<file path="config.mk">
export PLATFORM = asap7
export DESIGN_NAME = ex1_stage_regs_flat
export DESIGN_NICKNAME = d
export VERILOG_FILES = /design/src/rtl/ex1_stage_if.sv /design/src/rtl/ex1_stage_regs.sv /design/src/flat_wrapper.sv
export SDC_FILE = /design/constraint.sdc
export NUM_CORES = 1
export LEC_CHECK = 0
export BUFFER_PORTS_ARGS = -buffer_cell BUFx2_ASAP7_75t_R
export CAP_MARGIN = 20
export CORE_MARGIN = 1
export CORE_UTILIZATION = 30
export CORNER = TC
export CTS_CLUSTER_SIZE = 10
export DETAILED_ROUTE_END_ITERATION = 6
export PLACE_DENSITY_LB_ADDON = 0.08
export REMOVE_ABC_BUFFERS = 1
export SYNTH_ARGS = -nofsm -noshare
export SYNTH_HDL_FRONTEND = slang
export SYNTH_SLANG_ARGS = --single-unit
</file>
<file path="constraint.sdc">
# times in ps, capacitances in fF
create_clock -name CLK -period 450 [get_ports CLK]
set_input_delay 67.5 -clock CLK [delete_from_list [all_inputs] [get_ports CLK]]
set_output_delay 67.5 -clock CLK [all_outputs]
set_load 10 [all_outputs]
</file>
<file path="src/rtl/ex1_stage_if.sv">
// Bundle interface between the ID1 output stage and the EX1 register bank.
// The master presents decoded bundles and pipeline control; the slave returns the EX1 state.
interface ex1_stage_if #(
  parameter int XLEN  = 32,
  parameter int CNT_W = 16
);
  logic            id_we;
  logic            id_valid;
  logic [XLEN-1:0] id_pc;
  logic [XLEN-1:0] id_immed;
  logic [XLEN-1:0] id_reg1;
  logic [XLEN-1:0] id_reg2;
  logic [34:0]     id_ctrl;
  logic            ex_stall;
  logic            flush;

  logic             ex1_valid;
  logic [XLEN-1:0]  ex1_pc;
  logic [XLEN-1:0]  ex1_immed;
  logic [XLEN-1:0]  ex1_reg1;
  logic [XLEN-1:0]  ex1_reg2;
  logic [34:0]      ex1_ctrl;
  logic             id_hold;
  logic [CNT_W-1:0] bubble_cnt;

  modport master (
    output id_we, id_valid, id_pc, id_immed, id_reg1, id_reg2, id_ctrl, ex_stall, flush,
    input  ex1_valid, ex1_pc, ex1_immed, ex1_reg1, ex1_reg2, ex1_ctrl, id_hold, bubble_cnt
  );

  modport slave (
    input  id_we, id_valid, id_pc, id_immed, id_reg1, id_reg2, id_ctrl, ex_stall, flush,
    output ex1_valid, ex1_pc, ex1_immed, ex1_reg1, ex1_reg2, ex1_ctrl, id_hold, bubble_cnt
  );
endinterface

</file>
<file path="src/rtl/ex1_stage_regs.sv">
// ID->EX1 pipeline register bank with load-use bubble insertion, stall/flush handling
// and a saturating bubble counter.
module ex1_stage_regs #(
  parameter int XLEN  = 32,
  parameter int CNT_W = 16
) (
  input  logic        CLK,
  input  logic        RST_n,
  ex1_stage_if.slave  bus_if
);
  localparam int CTRL_W = 35;

  logic              valid_q, valid_d;
  logic [XLEN-1:0]   pc_q, pc_d;
  logic [XLEN-1:0]   immed_q, immed_d;
  logic [XLEN-1:0]   reg1_q, reg1_d;
  logic [XLEN-1:0]   reg2_q, reg2_d;
  logic [CTRL_W-1:0] ctrl_q, ctrl_d;
  logic [CNT_W-1:0]  cnt_q, cnt_d;

  logic [4:0] ex1_rd;
  logic [4:0] id_rs1;
  logic [4:0] id_rs2;
  logic       hazard;

  function automatic logic [CNT_W-1:0] sat_inc(input logic [CNT_W-1:0] c);
    return (&c) ? c : c + {{(CNT_W-1){1'b0}}, 1'b1};
  endfunction

  // A killed slot keeps its payload but can neither write the register file nor touch memory.
  function automatic logic [CTRL_W-1:0] kill_ctrl(input logic [CTRL_W-1:0] c);
    logic [CTRL_W-1:0] k;
    k        = c;
    k[13]    = 1'b0;
    k[23:20] = 4'd0;
    return k;
  endfunction

  assign ex1_rd = ctrl_q[18:14];
  assign id_rs1 = bus_if.id_ctrl[10:6];
  assign id_rs2 = bus_if.id_ctrl[5:1];

  assign hazard = valid_q & ctrl_q[23] & ctrl_q[13] & (ex1_rd != 5'd0)
                & bus_if.id_we & bus_if.id_valid
                & ((ex1_rd == id_rs1) | (ex1_rd == id_rs2));

  assign bus_if.id_hold = ~bus_if.flush & (bus_if.ex_stall | hazard);

  always_comb begin
    valid_d = valid_q;
    pc_d    = pc_q;
    immed_d = immed_q;
    reg1_d  = reg1_q;
    reg2_d  = reg2_q;
    ctrl_d  = ctrl_q;
    cnt_d   = cnt_q;
    if (bus_if.flush) begin
      valid_d = 1'b0;
      ctrl_d  = kill_ctrl(ctrl_q);
    end else if (bus_if.ex_stall) begin
      valid_d = valid_q;
    end else if (hazard) begin
      valid_d = 1'b0;
      ctrl_d  = kill_ctrl(ctrl_q);
      cnt_d   = sat_inc(cnt_q);
    end else if (bus_if.id_we) begin
      valid_d = bus_if.id_valid;
      pc_d    = bus_if.id_pc;
      immed_d = bus_if.id_immed;
      reg1_d  = bus_if.id_reg1;
      reg2_d  = bus_if.id_reg2;
      ctrl_d  = bus_if.id_ctrl;
    end else begin
      valid_d = 1'b0;
      ctrl_d  = kill_ctrl(ctrl_q);
    end
  end

  // ID -> EX1 register boundary
  always_ff @(posedge CLK or negedge RST_n) begin
    if (!RST_n) begin
      valid_q <= 1'b0;
      pc_q    <= '0;
      immed_q <= '0;
      reg1_q  <= '0;
      reg2_q  <= '0;
      ctrl_q  <= '0;
      cnt_q   <= '0;
    end else begin
      valid_q <= valid_d;
      pc_q    <= pc_d;
      immed_q <= immed_d;
      reg1_q  <= reg1_d;
      reg2_q  <= reg2_d;
      ctrl_q  <= ctrl_d;
      cnt_q   <= cnt_d;
    end
  end

  assign bus_if.ex1_valid  = valid_q;
  assign bus_if.ex1_pc     = pc_q;
  assign bus_if.ex1_immed  = immed_q;
  assign bus_if.ex1_reg1   = reg1_q;
  assign bus_if.ex1_reg2   = reg2_q;
  assign bus_if.ex1_ctrl   = ctrl_q;
  assign bus_if.bubble_cnt = cnt_q;
endmodule

</file>
<file path="src/flat_wrapper.sv">
// flat-port wrapper written by rule: the top's interface ports become plain ports
module ex1_stage_regs_flat 
#(
  parameter int XLEN  = 32,
  parameter int CNT_W = 16
)
  (CLK, RST_n, bus_if_id_we, bus_if_id_valid, bus_if_id_pc, bus_if_id_immed, bus_if_id_reg1, bus_if_id_reg2, bus_if_id_ctrl, bus_if_ex_stall, bus_if_flush, bus_if_ex1_valid, bus_if_ex1_pc, bus_if_ex1_immed, bus_if_ex1_reg1, bus_if_ex1_reg2, bus_if_ex1_ctrl, bus_if_id_hold, bus_if_bubble_cnt);
  ex1_stage_if #(.XLEN(XLEN), .CNT_W(CNT_W)) bus_if_i ();
  input  logic CLK;
  input  logic RST_n;
  input wire logic [$bits(bus_if_i.id_we)-1:0] bus_if_id_we;
  input wire logic [$bits(bus_if_i.id_valid)-1:0] bus_if_id_valid;
  input wire logic [$bits(bus_if_i.id_pc)-1:0] bus_if_id_pc;
  input wire logic [$bits(bus_if_i.id_immed)-1:0] bus_if_id_immed;
  input wire logic [$bits(bus_if_i.id_reg1)-1:0] bus_if_id_reg1;
  input wire logic [$bits(bus_if_i.id_reg2)-1:0] bus_if_id_reg2;
  input wire logic [$bits(bus_if_i.id_ctrl)-1:0] bus_if_id_ctrl;
  input wire logic [$bits(bus_if_i.ex_stall)-1:0] bus_if_ex_stall;
  input wire logic [$bits(bus_if_i.flush)-1:0] bus_if_flush;
  output wire logic [$bits(bus_if_i.ex1_valid)-1:0] bus_if_ex1_valid;
  output wire logic [$bits(bus_if_i.ex1_pc)-1:0] bus_if_ex1_pc;
  output wire logic [$bits(bus_if_i.ex1_immed)-1:0] bus_if_ex1_immed;
  output wire logic [$bits(bus_if_i.ex1_reg1)-1:0] bus_if_ex1_reg1;
  output wire logic [$bits(bus_if_i.ex1_reg2)-1:0] bus_if_ex1_reg2;
  output wire logic [$bits(bus_if_i.ex1_ctrl)-1:0] bus_if_ex1_ctrl;
  output wire logic [$bits(bus_if_i.id_hold)-1:0] bus_if_id_hold;
  output wire logic [$bits(bus_if_i.bubble_cnt)-1:0] bus_if_bubble_cnt;
  assign bus_if_i.id_we = bus_if_id_we;
  assign bus_if_i.id_valid = bus_if_id_valid;
  assign bus_if_i.id_pc = bus_if_id_pc;
  assign bus_if_i.id_immed = bus_if_id_immed;
  assign bus_if_i.id_reg1 = bus_if_id_reg1;
  assign bus_if_i.id_reg2 = bus_if_id_reg2;
  assign bus_if_i.id_ctrl = bus_if_id_ctrl;
  assign bus_if_i.ex_stall = bus_if_ex_stall;
  assign bus_if_i.flush = bus_if_flush;
  assign bus_if_ex1_valid = bus_if_i.ex1_valid;
  assign bus_if_ex1_pc = bus_if_i.ex1_pc;
  assign bus_if_ex1_immed = bus_if_i.ex1_immed;
  assign bus_if_ex1_reg1 = bus_if_i.ex1_reg1;
  assign bus_if_ex1_reg2 = bus_if_i.ex1_reg2;
  assign bus_if_ex1_ctrl = bus_if_i.ex1_ctrl;
  assign bus_if_id_hold = bus_if_i.id_hold;
  assign bus_if_bubble_cnt = bus_if_i.bubble_cnt;
  ex1_stage_regs #(.XLEN(XLEN), .CNT_W(CNT_W)) u_core (.CLK(CLK), .RST_n(RST_n), .bus_if(bus_if_i));
endmodule
</file>
<file path="asap7_excerpts/config.mk">
# From asap7/config.mk (excerpt)
# The design's config.mk overrides what is set with ?=.
export DONT_USE_CELLS          = *x1p*_ASAP7* *xp*_ASAP7*
export DONT_USE_CELLS          += SDF* ICG*
export MIN_ROUTING_LAYER       ?= M2
export MIN_CLK_ROUTING_LAYER   ?= M4
export MAX_ROUTING_LAYER       ?= M7
</file>
<file path="asap7_excerpts/tech.lef">
# From asap7/lef/asap7_tech_1x_201209.lef (excerpt)
LAYER M1
  TYPE ROUTING ;
  DIRECTION VERTICAL ;
  PITCH 0.036 ;
  WIDTH 0.018 ;
END M1
LAYER M2
  TYPE ROUTING ;
  DIRECTION HORIZONTAL ;
  WIDTH 0.018 ;
  PITCH 0.045 0.036 ;
END M2
LAYER M3
  TYPE ROUTING ;
  DIRECTION VERTICAL ;
  PITCH 0.036 ;
  WIDTH 0.018 ;
END M3
LAYER M4
  TYPE ROUTING ;
  DIRECTION HORIZONTAL ;
  PITCH 0.048 ;
  WIDTH 0.024 ;
END M4
LAYER M5
  TYPE ROUTING ;
  DIRECTION VERTICAL ;
  PITCH 0.048 ;
  WIDTH 0.024 ;
END M5
LAYER M6
  TYPE ROUTING ;
  DIRECTION HORIZONTAL ;
  PITCH 0.064 ;
  WIDTH 0.032 ;
END M6
LAYER M7
  TYPE ROUTING ;
  DIRECTION VERTICAL ;
  PITCH 0.064 ;
  WIDTH 0.032 ;
  TYPE ROUTING ;
  DIRECTION VERTICAL ;
END M7
# From asap7/lef/asap7sc7p5t_28_R_1x_220121a.lef (excerpt)
SITE asap7sc7p5t
  CLASS CORE ;
  SIZE 0.054 BY 0.270 ;
END asap7sc7p5t
</file>
<file path="asap7_excerpts/setRC.tcl">
# From asap7/setRC.tcl (excerpt)
# Resistance in kohm and capacitance in fF, per um of wire. Final timing uses extracted values instead.
set_layer_rc -layer M2 -resistance 4.62311E-02 -capacitance 1.84542E-01
set_layer_rc -layer M3 -resistance 3.63251E-02 -capacitance 1.53955E-01
set_layer_rc -layer M4 -resistance 2.03083E-02 -capacitance 1.89434E-01
set_layer_rc -layer M5 -resistance 1.93005E-02 -capacitance 1.71593E-01
set_layer_rc -layer M6 -resistance 1.18619E-02 -capacitance 1.76146E-01
set_layer_rc -layer M7 -resistance 1.25311E-02 -capacitance 1.47030E-01
set_wire_rc -signal -resistance 3.23151E-02 -capacitance 1.73323E-01
set_wire_rc -clock -resistance 5.13971E-02 -capacitance 1.44549E-01
</file>
<file path="asap7_excerpts/cells.lib">
/* Parts of the Liberty data used for synthesis and timing (excerpt, values as in the source). It
   holds, for a selection of cell families, the type with the most instances after synthesis. Some
   cells of the worst setup path after synthesis are included. Delay tables are given for some arcs
   of that path, cut to the rows and columns near its slews and loads. Where several tables fit an
   arc's edges, the slowest sets its delay; tables that set no delay on this path are left out. All
   files have the units and conditions of the first. Everything else is left out. */
/* asap7/lib/NLDM/asap7sc7p5t_AO_RVT_TT_nldm_211120.lib.gz */
library (asap7sc7p5t_AO_RVT_TT_nldm_211120) {
  delay_model : table_lookup;
  capacitive_load_unit (1,ff);
  leakage_power_unit : "1pW";
  time_unit : "1ps";
  voltage_unit : "1V";
  nom_temperature : 25;
  nom_voltage : 0.7;
  operating_conditions (PVT_0P7V_25C) {
    process : 1;
    temperature : 25;
    voltage : 0.7;
  }
  lu_table_template (delay_template_7x7_x1) {
    variable_1 : input_net_transition;
    variable_2 : total_output_net_capacitance;
  }
  cell (AO21x1_ASAP7_75t_R) {
    area : 0.08748;
    leakage_power () {
      value : 121.333;
    }
    pin (Y) {
      direction : output;
      function : "(A1 * A2) + (B)";
    }
    pin (A1) {
      direction : input;
      capacitance : 0.556025;
    }
    pin (A2) {
      direction : input;
      capacitance : 0.57002;
    }
    pin (B) {
      direction : input;
      capacitance : 0.570737;
    }
  }
  cell (AO21x2_ASAP7_75t_R) {
    area : 0.10206;
    pin (Y) {
      direction : output;
      function : "(A1 * A2) + (B)";
      timing () {
        related_pin : "A2";
        timing_sense : positive_unate;
        timing_type : combinational;
        cell_fall (delay_template_7x7_x1) {
          index_1 ("10, 20, 40, 80");
          index_2 ("1.44, 2.88, 5.76, 11.52");
          values ( \
            "24.9563, 28.4278, 34.1788, 44.0796", \
            "28.0026, 31.4617, 37.1796, 47.2686", \
            "33.9511, 37.398, 43.0959, 53.2107", \
            "42.598, 46.2892, 52.2381, 62.551" \
          );
        }
      }
    }
    pin (A1) {
      direction : input;
      capacitance : 0.556339;
    }
    pin (A2) {
      direction : input;
      capacitance : 0.5718;
    }
    pin (B) {
      direction : input;
      capacitance : 0.572446;
    }
  }
}
/* asap7/lib/NLDM/asap7sc7p5t_INVBUF_RVT_TT_nldm_220122.lib.gz */
library (asap7sc7p5t_INVBUF_RVT_TT_nldm_211120) {
  lu_table_template (delay_template_7x7_x1) {
    variable_1 : input_net_transition;
    variable_2 : total_output_net_capacitance;
  }
  cell (BUFx2_ASAP7_75t_R) {
    area : 0.0729;
    pin (Y) {
      direction : output;
      function : "A";
      timing () {
        related_pin : "A";
        timing_sense : positive_unate;
        timing_type : combinational;
        cell_fall (delay_template_7x7_x1) {
          index_1 ("5, 10, 20, 40");
          index_2 ("1.44, 2.88, 5.76");
          values ( \
            "18.469, 21.5177, 26.7805", \
            "20.1543, 23.2247, 28.4881", \
            "23.8343, 26.8191, 32.0155", \
            "30.2713, 33.4216, 38.7057" \
          );
        }
      }
    }
    pin (A) {
      direction : input;
      capacitance : 0.534279;
    }
  }
  cell (INVx1_ASAP7_75t_R) {
    area : 0.04374;
    leakage_power () {
      value : 51.1588;
    }
    pin (Y) {
      direction : output;
      function : "!A";
    }
    pin (A) {
      direction : input;
      capacitance : 0.619928;
    }
  }
}
/* asap7/lib/NLDM/asap7sc7p5t_SEQ_RVT_TT_nldm_220123.lib */
library (asap7sc7p5t_SEQ_RVT_TT_nldm_220123) {
  lu_table_template (delay_template_7x7) {
    variable_1 : input_net_transition;
    variable_2 : total_output_net_capacitance;
  }
  cell (DFFASRHQNx1_ASAP7_75t_R) {
    area : 0.37908;
    leakage_power () {
      value : 288.555;
    }
    pin (QN) {
      direction : output;
      function : "IQN";
      timing () {
        related_pin : "CLK";
        timing_sense : non_unate;
        timing_type : rising_edge;
        cell_rise (delay_template_7x7) {
          index_1 ("5, 10, 20");
          index_2 ("2.88, 5.76");
          values ( \
            "65.0016, 79.1087", \
            "66.7304, 80.8384", \
            "70.0939, 84.197" \
          );
        }
      }
    }
    pin (CLK) {
      direction : input;
      capacitance : 0.462899;
    }
    pin (D) {
      direction : input;
      capacitance : 0.561679;
    }
    pin (RESETN) {
      direction : input;
      capacitance : 0.73979;
    }
    pin (SETN) {
      direction : input;
      capacitance : 1.07945;
    }
    ff (IQN,IQNN) {
      clear : "!SETN";
      clocked_on : "CLK";
      next_state : "!D";
      preset : "!RESETN";
    }
  }
}
/* asap7/lib/NLDM/asap7sc7p5t_SIMPLE_RVT_TT_nldm_211120.lib.gz */
library (asap7sc7p5t_SIMPLE_RVT_TT_nldm_211120) {
  lu_table_template (delay_template_7x7_x1) {
    variable_1 : input_net_transition;
    variable_2 : total_output_net_capacitance;
  }
  cell (AND3x1_ASAP7_75t_R) {
    area : 0.08748;
    leakage_power () {
      value : 100.76;
    }
    pin (Y) {
      direction : output;
      function : "(A * B * C)";
    }
    pin (A) {
      direction : input;
      capacitance : 0.589755;
    }
    pin (B) {
      direction : input;
      capacitance : 0.553015;
    }
    pin (C) {
      direction : input;
      capacitance : 0.55229;
    }
  }
  cell (OR5x1_ASAP7_75t_R) {
    area : 0.11664;
    pin (Y) {
      direction : output;
      function : "(A) + (B) + (C) + (D) + (E)";
      timing () {
        related_pin : "E";
        timing_sense : positive_unate;
        timing_type : combinational;
        cell_fall (delay_template_7x7_x1) {
          index_1 ("5, 10, 20");
          index_2 ("0.72, 1.44, 2.88");
          values ( \
            "45.4282, 49.9858, 57.2298", \
            "46.5301, 51.051, 58.3369", \
            "48.4148, 52.9409, 60.2208" \
          );
        }
      }
    }
    pin (A) {
      direction : input;
      capacitance : 0.516661;
    }
    pin (B) {
      direction : input;
      capacitance : 0.469667;
    }
    pin (C) {
      direction : input;
      capacitance : 0.468006;
    }
    pin (D) {
      direction : input;
      capacitance : 0.468636;
    }
    pin (E) {
      direction : input;
      capacitance : 0.505944;
    }
  }
  cell (XNOR2x2_ASAP7_75t_R) {
    area : 0.16038;
    pin (Y) {
      direction : output;
      function : "(A * B) + (!A * !B)";
      timing () {
        related_pin : "A";
        timing_sense : negative_unate;
        timing_type : combinational;
        when : "!B";
        cell_fall (delay_template_7x7_x1) {
          index_1 ("40, 80, 160");
          index_2 ("1.44, 2.88");
          values ( \
            "43.2003, 46.8208", \
            "49.7252, 53.332", \
            "58.8622, 62.4794" \
          );
        }
      }
    }
    pin (A) {
      direction : input;
      capacitance : 0.972655;
    }
    pin (B) {
      direction : input;
      capacitance : 0.940348;
    }
  }
}
</file>
Word-level counts from Yosys, hierarchy flattened
Index checks and enable logic that the tools add are counted.

Register bits: 180. Input bits: 169.

Muxes and demuxes: 8. Eq/ne operators: 3. Add/sub/neg operators: 1. Reduce and logical (&&, ||, !) cells: 4. Bitwise gates (word level): 13.

Operators by type and width (count): 24-bit 2-to-1 mux (4); 16-bit by 1-bit adder with 16-bit output, second input constant (1); 16-bit AND reduction (1); 5-bit equality test (2); 4-bit AND reduction (2); 1-bit bitwise AND (7); 5-bit nonzero test (1); 1-bit 2-to-1 mux (4); 1-bit inverter (4); 2-bit by 1-bit != test with 1-bit output, second input constant (1); 1-bit bitwise OR (2).

Longest topological paths before layout
Depth in word-level cells: 9. Depth in mapped cells: 7. Mapped depth without buffers: 5.

Worst setup path after synthesis
OpenSTA, ideal clock, no wires.

Kind: register to output. From: reg u_core.ctrl_q[18] (netlist: u_core.bus_if.ex1_ctrl[18]). To: out bus_if_id_hold. Data arrival time: 303.6 ps. Data required time: 382.5 ps. Stages on the path, launching flop included: 7. Setup slack: 78.9 ps. Cell sequence: DFFASRHQNx1 > XNOR2x2 > OR5x1 > AO21x2 > BUFx3 > BUFx2 > AOI21x1.

Longest elaborated chain between the ends: 7. Elaborated cells on any way between the ends: 10. Those cells by class: 2 x eq/ne; 7 x bitwise; 1 x reduce/logical.

RTL lines: from (decl) (line ex1_stage_regs.sv:18) `logic [CTRL_W-1:0] ctrl_q, ctrl_d;`; from (signal assigned) (line ex1_stage_regs.sv:95) `ctrl_q <= ctrl_d;`; 5-bit nonzero test (line ex1_stage_regs.sv:43) `assign hazard = valid_q & ctrl_q[23] & ctrl_q[13] & (ex1_rd != 5'd0)`; 1-bit bitwise AND (line ex1_stage_regs.sv:43); 1-bit bitwise AND (2 in a row) (line ex1_stage_regs.sv:44) `& bus_if.id_we & bus_if.id_valid`; 1-bit bitwise AND * (line ex1_stage_regs.sv:45) `& ((ex1_rd == id_rs1) | (ex1_rd == id_rs2));`; 1-bit bitwise OR * (line ex1_stage_regs.sv:47) `assign bus_if.id_hold = ~bus_if.flush & (bus_if.ex_stall | hazard);`; 1-bit bitwise AND * (line ex1_stage_regs.sv:47); to (decl) (line flat_wrapper.sv:26) `output wire logic [$bits(bus_if_i.id_hold)-1:0] bus_if_id_hold;`.

Mark *: on every way between the ends. The rest lies on a longest branch, timed or not.

Worst setup path after layout
From: reg u_core.ctrl_q[15] (netlist: u_core.bus_if.ex1_ctrl[15]). To: out bus_if_id_hold.

The elaborated chain is that of the path after synthesis.

Use of the excerpt's cells after synthesis
Instances and area: INVx1 (count 184, area 8.048 sq um); DFFASRHQNx1 (count 180, area 68.234 sq um); AND3x1 (count 167, area 14.609 sq um); AO21x1 (count 158, area 13.822 sq um); BUFx2 (count 48, area 3.499 sq um); XNOR2x2 (count 14, area 2.245 sq um); OR5x1 (count 4, area 0.467 sq um); AO21x2 (count 1, area 0.102 sq um); types not in the excerpt (19) (count 56, area 6.707 sq um); all cells (count 812, area 117.734 sq um).

Slew, load and delay along the worst setup path after synthesis
OpenSTA, ideal clock, no wires.

Kind: register to output. Clock arrival at the launching flip-flop: 0.0 ps.

Arc by arc: DFFASRHQNx1 (arc CLK->QN, edges rise->rise, input transition 0.0 ps, output load 3.06 fF, cell delay 64.2 ps, output arrival 64.2 ps); XNOR2x2 (arc A->Y, edges rise->fall, input transition 40.8 ps, output load 0.51 fF, cell delay 41.0 ps, output arrival 105.2 ps); OR5x1 (arc E->Y, edges fall->fall, input transition 9.2 ps, output load 2.38 fF, cell delay 55.6 ps, output arrival 160.8 ps); AO21x2 (arc A2->Y, edges fall->fall, input transition 28.1 ps, output load 3.64 fF, cell delay 35.4 ps, output arrival 196.2 ps); BUFx3 (arc A->Y, edges fall->fall, input transition 18.7 ps, output load 5.38 fF, cell delay 27.0 ps, output arrival 223.2 ps); BUFx2 (arc A->Y, edges fall->fall, input transition 16.7 ps, output load 5.07 fF, cell delay 29.6 ps, output arrival 252.8 ps); AOI21x1 (arc A2->Y, edges fall->rise, input transition 21.5 ps, output load 10.00 fF, cell delay 50.8 ps, output arrival 303.6 ps).

Data arrival time: 303.6 ps. Data required time: 382.5 ps. Setup slack: 78.9 ps.

==> summary by stage <==
STA
The clock skew is 6.57 ps. Hold timing on the final database bottoms out at a slack of -2.97 ps. Setup repair after global routing left no endpoint under its margin. The tightest slew margin relative to the limit is 14.7%. The maximum frequency from static timing analysis is 2400 MHz. The worst path uses 92.7% of the clock period.

The number of failing setup endpoints in the final timing report is 0. The smallest setup slack after layout is 33.0 ps. The number of hold violations in the final report is 1. The measured slew at the worst slew-check pin is 273 ps. The number of pins exceeding their max-slew limit in the final report is 0. The routed design could run at a clock period as short as 417 ps.

Route
After detailed routing, the number of vias per cell comes to 6.24. The count of vias placed by the detailed router is 9244. The wire length the detailed router placed on M2 is 1.28 mm. The detail route stage leaves a number of antenna-violating nets equal to 0. The iteration-0 DRC count of the detailed router is 186. The M3 layer wire length in the routed design is 1.46 mm. Wire segments on M4 add up to 372 um in the final route. The post-detailed-routing wire length is 3.32 mm. The routed length per placed instance is 2.24 um. The first detailed-routing pass took 4 iterations. The DRC violation count after routing is 0.

Run status
The checks that failed: hold timing. The flow ran to the end, but the final reports show violations.

Clocking
The clock root buffer is BUFx4_ASAP7_75t_R. After clock tree synthesis, the clock-pin slew on the worst setup and hold paths is 18 ps. Counting along the longest clock path gives a buffer depth of 2. For the worst-skew pair, the clock arrives at the later sink with an insertion delay of 88 ps.

Counting the buffers created by CTS gives 17. The number of sinks handled by clock tree synthesis is 180. The number of gates resized after CTS was 0. The number of levels the H-tree was split into is 4. TritonCTS built the clock tree.

Critical path
STA puts the critical path data required time at 383 ps. The type of element launching the critical path is a flop. The worst-path cell with the longest stage delay is DFFASRHQNx1_ASAP7_75t_R. The data arrival time of the worst path is 350 ps. The number of buffers and inverters on the critical path is 1. The category of the worst setup path capture point is an output port. Along the worst path, the maximum fanout reaches 4. The critical path in this run is classified as reg2out. The longest individual stage delay on the worst path is 75 ps. The signal on the critical path passes through XNOR2x2 > OR5x1 > AO21x2 > AOI21x1 > BUFx2. The largest delay contributor family on the critical path is flip-flops.

Synth
The synthesized netlist contains 27 unique library cells. The post-synthesis sequential element count is 180. Ranked by total cell area, the synthesized netlist is headed by DFFASRHQNx1_ASAP7_75t_R 58%, AND3x1_ASAP7_75t_R 12%, AO21x1_ASAP7_75t_R 12%. For this run, the number of Yosys warnings is 1. Synthesis handed over a netlist of 812 instances. Summing the sequential cell areas from Yosys gives 58.0% of the chip area. Summed over its instances, the top area cell type makes up 58.0% of the synthesized netlist area.

The biggest area consumer among synthesized cells is DFFASRHQNx1_ASAP7_75t_R. A synthesized cell averages 0.145 um^2. The cell area that synthesis handed to floorplanning was 118 um^2.

Run
The total of max-cap violations is 0.

Placed design
The pre-CTS setup slack is 68.5 ps. The quantity of I/O buffers inserted on ports is 349. The last weighted congestion value of the routability-driven placer is 0.560.

The cell count after placement is 1444. After legalization and detailed placement, the total HPWL measured 2.36 mm.

Floorplan
The die is 21.8 um wide. The vertical die dimension is 21.8 um. After floorplanning, the core was divided into 73 placement rows.

For this configuration, the core starts out at a cell density of 30.2%. The die area is 476 um^2. The area of the core region is 390 um^2. The count of pins on the block boundary is 350.

Layout
The post-route netlist has 31.4% of its cells at a drive strength greater than 1. The footprint of the multi-input gates is 37.2 um^2. The number of nets in the layout is 1495. The number of standard cells in the layout, taps in and fillers out is 1481.

The number of antenna diodes is 0. In the final layout, flip-flops and latches occupy 68.2 um^2. Relative to the synthesized area, the layout overhead comes to 34.3%. Counting the fill cells in the layout gives 2123.

Global routing
The number of global-route vias before repair was 8663. The global-route wire length before repair is 4.98 mm. The global-route usage over all layers is 8.42%. The residual overflow from global routing is 0. The largest net degree at the start of global routing is 91.

Power
The cell area power density is 8780 mW/mm^2. The worst-case IR drop observed on VDD is 2410 uV. The leakage power is 110 nW.

Min path
The classification of the worst-slack hold path is in2async.
## layout by cell type (no fill, tap or decap), types with 4 or more instances in the layout
master	Yosys	final
INVx1_ASAP7_75t_R	184	184
BUFx10_ASAP7_75t_R	0	19
BUFx3_ASAP7_75t_R	6	6
OR5x1_ASAP7_75t_R	4	4
XNOR2x2_ASAP7_75t_R	14	14
AND3x1_ASAP7_75t_R	167	167
AO32x1_ASAP7_75t_R	6	6
AND4x1_ASAP7_75t_R	5	5
DFFASRHQNx1_ASAP7_75t_R	180	180
BUFx6f_ASAP7_75t_R	1	7
XNOR2x1_ASAP7_75t_R	10	10
BUFx2_ASAP7_75t_R	48	360
NOR2x1_ASAP7_75t_R	5	5
TIEHIx1_ASAP7_75t_R	1	180
AO21x1_ASAP7_75t_R	158	158
## sequential cells by signal (all words and copies together), names as in the netlist
register,count
u_core.bus_if.ex1_reg1,32
u_core.bus_if.ex1_valid,1
u_core.bus_if.bubble_cnt,16
u_core.bus_if.ex1_ctrl,35
u_core.bus_if.ex1_reg2,32
u_core.bus_if.ex1_immed,32
u_core.bus_if.ex1_pc,32
## timing repair
action                     in CTS  in global routing
hold buffers                    7                  1
setup endpoints to repair       1                  0
hold endpoints to repair        8                  1
setup buffers                   1                  0
## metal layers
layer  global-route usage, %  up-vias  part of all wire, %
M1                         -     3427                    -
M3                      15.0      581                   44
M2                      18.6     5021                   39
M5                      3.67        2                  6.1
M4                      4.57      213                   11
M7                         0        -                    0
M6                         0        0                    0
## through the flow
| stage | setup TNS (ps) | area [um^2] | utilization, % | total power, mW |
|---|---|---|---|---|
| after floorplan | -75627 | 121 | - | 0.891 |
| after global placement | 0 | 153 | 39.2 | 1.03 |
| after detailed placement | 0 | 153 | 39.2 | 1.03 |
| after CTS | 0 | 158 | 40.6 | 1.40 |
| after global routing | 0 | 158 | 40.6 | 1.43 |
| final | 0 | 158 | 40.6 | 1.39 |
## cell usage after synthesis
cell,n
OR3x1_ASAP7_75t_R,2
TIEHIx1_ASAP7_75t_R,1
AOI21x1_ASAP7_75t_R,2
BUFx3_ASAP7_75t_R,6
AO21x1_ASAP7_75t_R,158
NOR3x1_ASAP7_75t_R,2
OA21x2_ASAP7_75t_R,1
XNOR2x1_ASAP7_75t_R,10
NAND2x1_ASAP7_75t_R,2
NOR2x1_ASAP7_75t_R,5
AO21x2_ASAP7_75t_R,1
NAND2x2_ASAP7_75t_R,1
BUFx6f_ASAP7_75t_R,1
AOI211x1_ASAP7_75t_R,2
AND3x1_ASAP7_75t_R,167
XNOR2x2_ASAP7_75t_R,14
DFFASRHQNx1_ASAP7_75t_R,180
OR4x1_ASAP7_75t_R,3
BUFx2_ASAP7_75t_R,48
AND2x4_ASAP7_75t_R,1
OR2x2_ASAP7_75t_R,2
AND4x1_ASAP7_75t_R,5
INVx1_ASAP7_75t_R,184
OAI21x1_ASAP7_75t_R,1
AO32x1_ASAP7_75t_R,6
AND5x1_ASAP7_75t_R,3
OR5x1_ASAP7_75t_R,4
## power by group
group | internal (mW) | switching [mW] | total [mW]
registers | 0.464 | 0.0226 | 0.487
clock network | 0.200 | 0.169 | 0.369
logic | 0.149 | 0.384 | 0.533
## final cells by class
| class | count | area share [%] |
|---|---|---|
| flip-flops and latches | 180 | 43.1 |
| multi-input cells | 392 | 23.5 |
| repair buffers | 371 | 17.6 |
| inverters | 184 | 5.09 |
| tie cells | 180 | 4.98 |
| clock buffers | 25 | 2.79 |
| well taps | 146 | 2.69 |
| clock inverters | 3 | 0.157 |
## kinds of logic (layout without fill, tap and decap cells)
kind of cell    Yosys count  count (layout)  share of synthesized area, %
compound gates          171             171                          13.1
simple gates            197             197                          15.1
buf+inv                 239             583                          10.4
flops                   180             180                          58.0
other cells               1             180                        0.0372
xor+xnor                 24              24                          3.39
## final timing paths
check | slack, ps | depth (start not counted) | end | startpoint
max reg2reg | 47 | 7 | u_core.bus_if.ex1_reg1[5] | u_core.bus_if.ex1_ctrl[15]
min reg2reg | 61 | 1 | u_core.bus_if.bubble_cnt[7] | u_core.bus_if.bubble_cnt[7]
max in group asynchronous | 289 | 3 | u_core.bus_if.bubble_cnt[11] | RST_n
min in group CLK | 9 | 3 | u_core.bus_if.ex1_ctrl[16] | bus_if_id_ctrl[16]
min | -3 | 2 | u_core.bus_if.ex1_ctrl[10] | RST_n
max | 33 | 5 | bus_if_id_hold | u_core.bus_if.ex1_ctrl[15]
(Power assumes the default switching activity.)
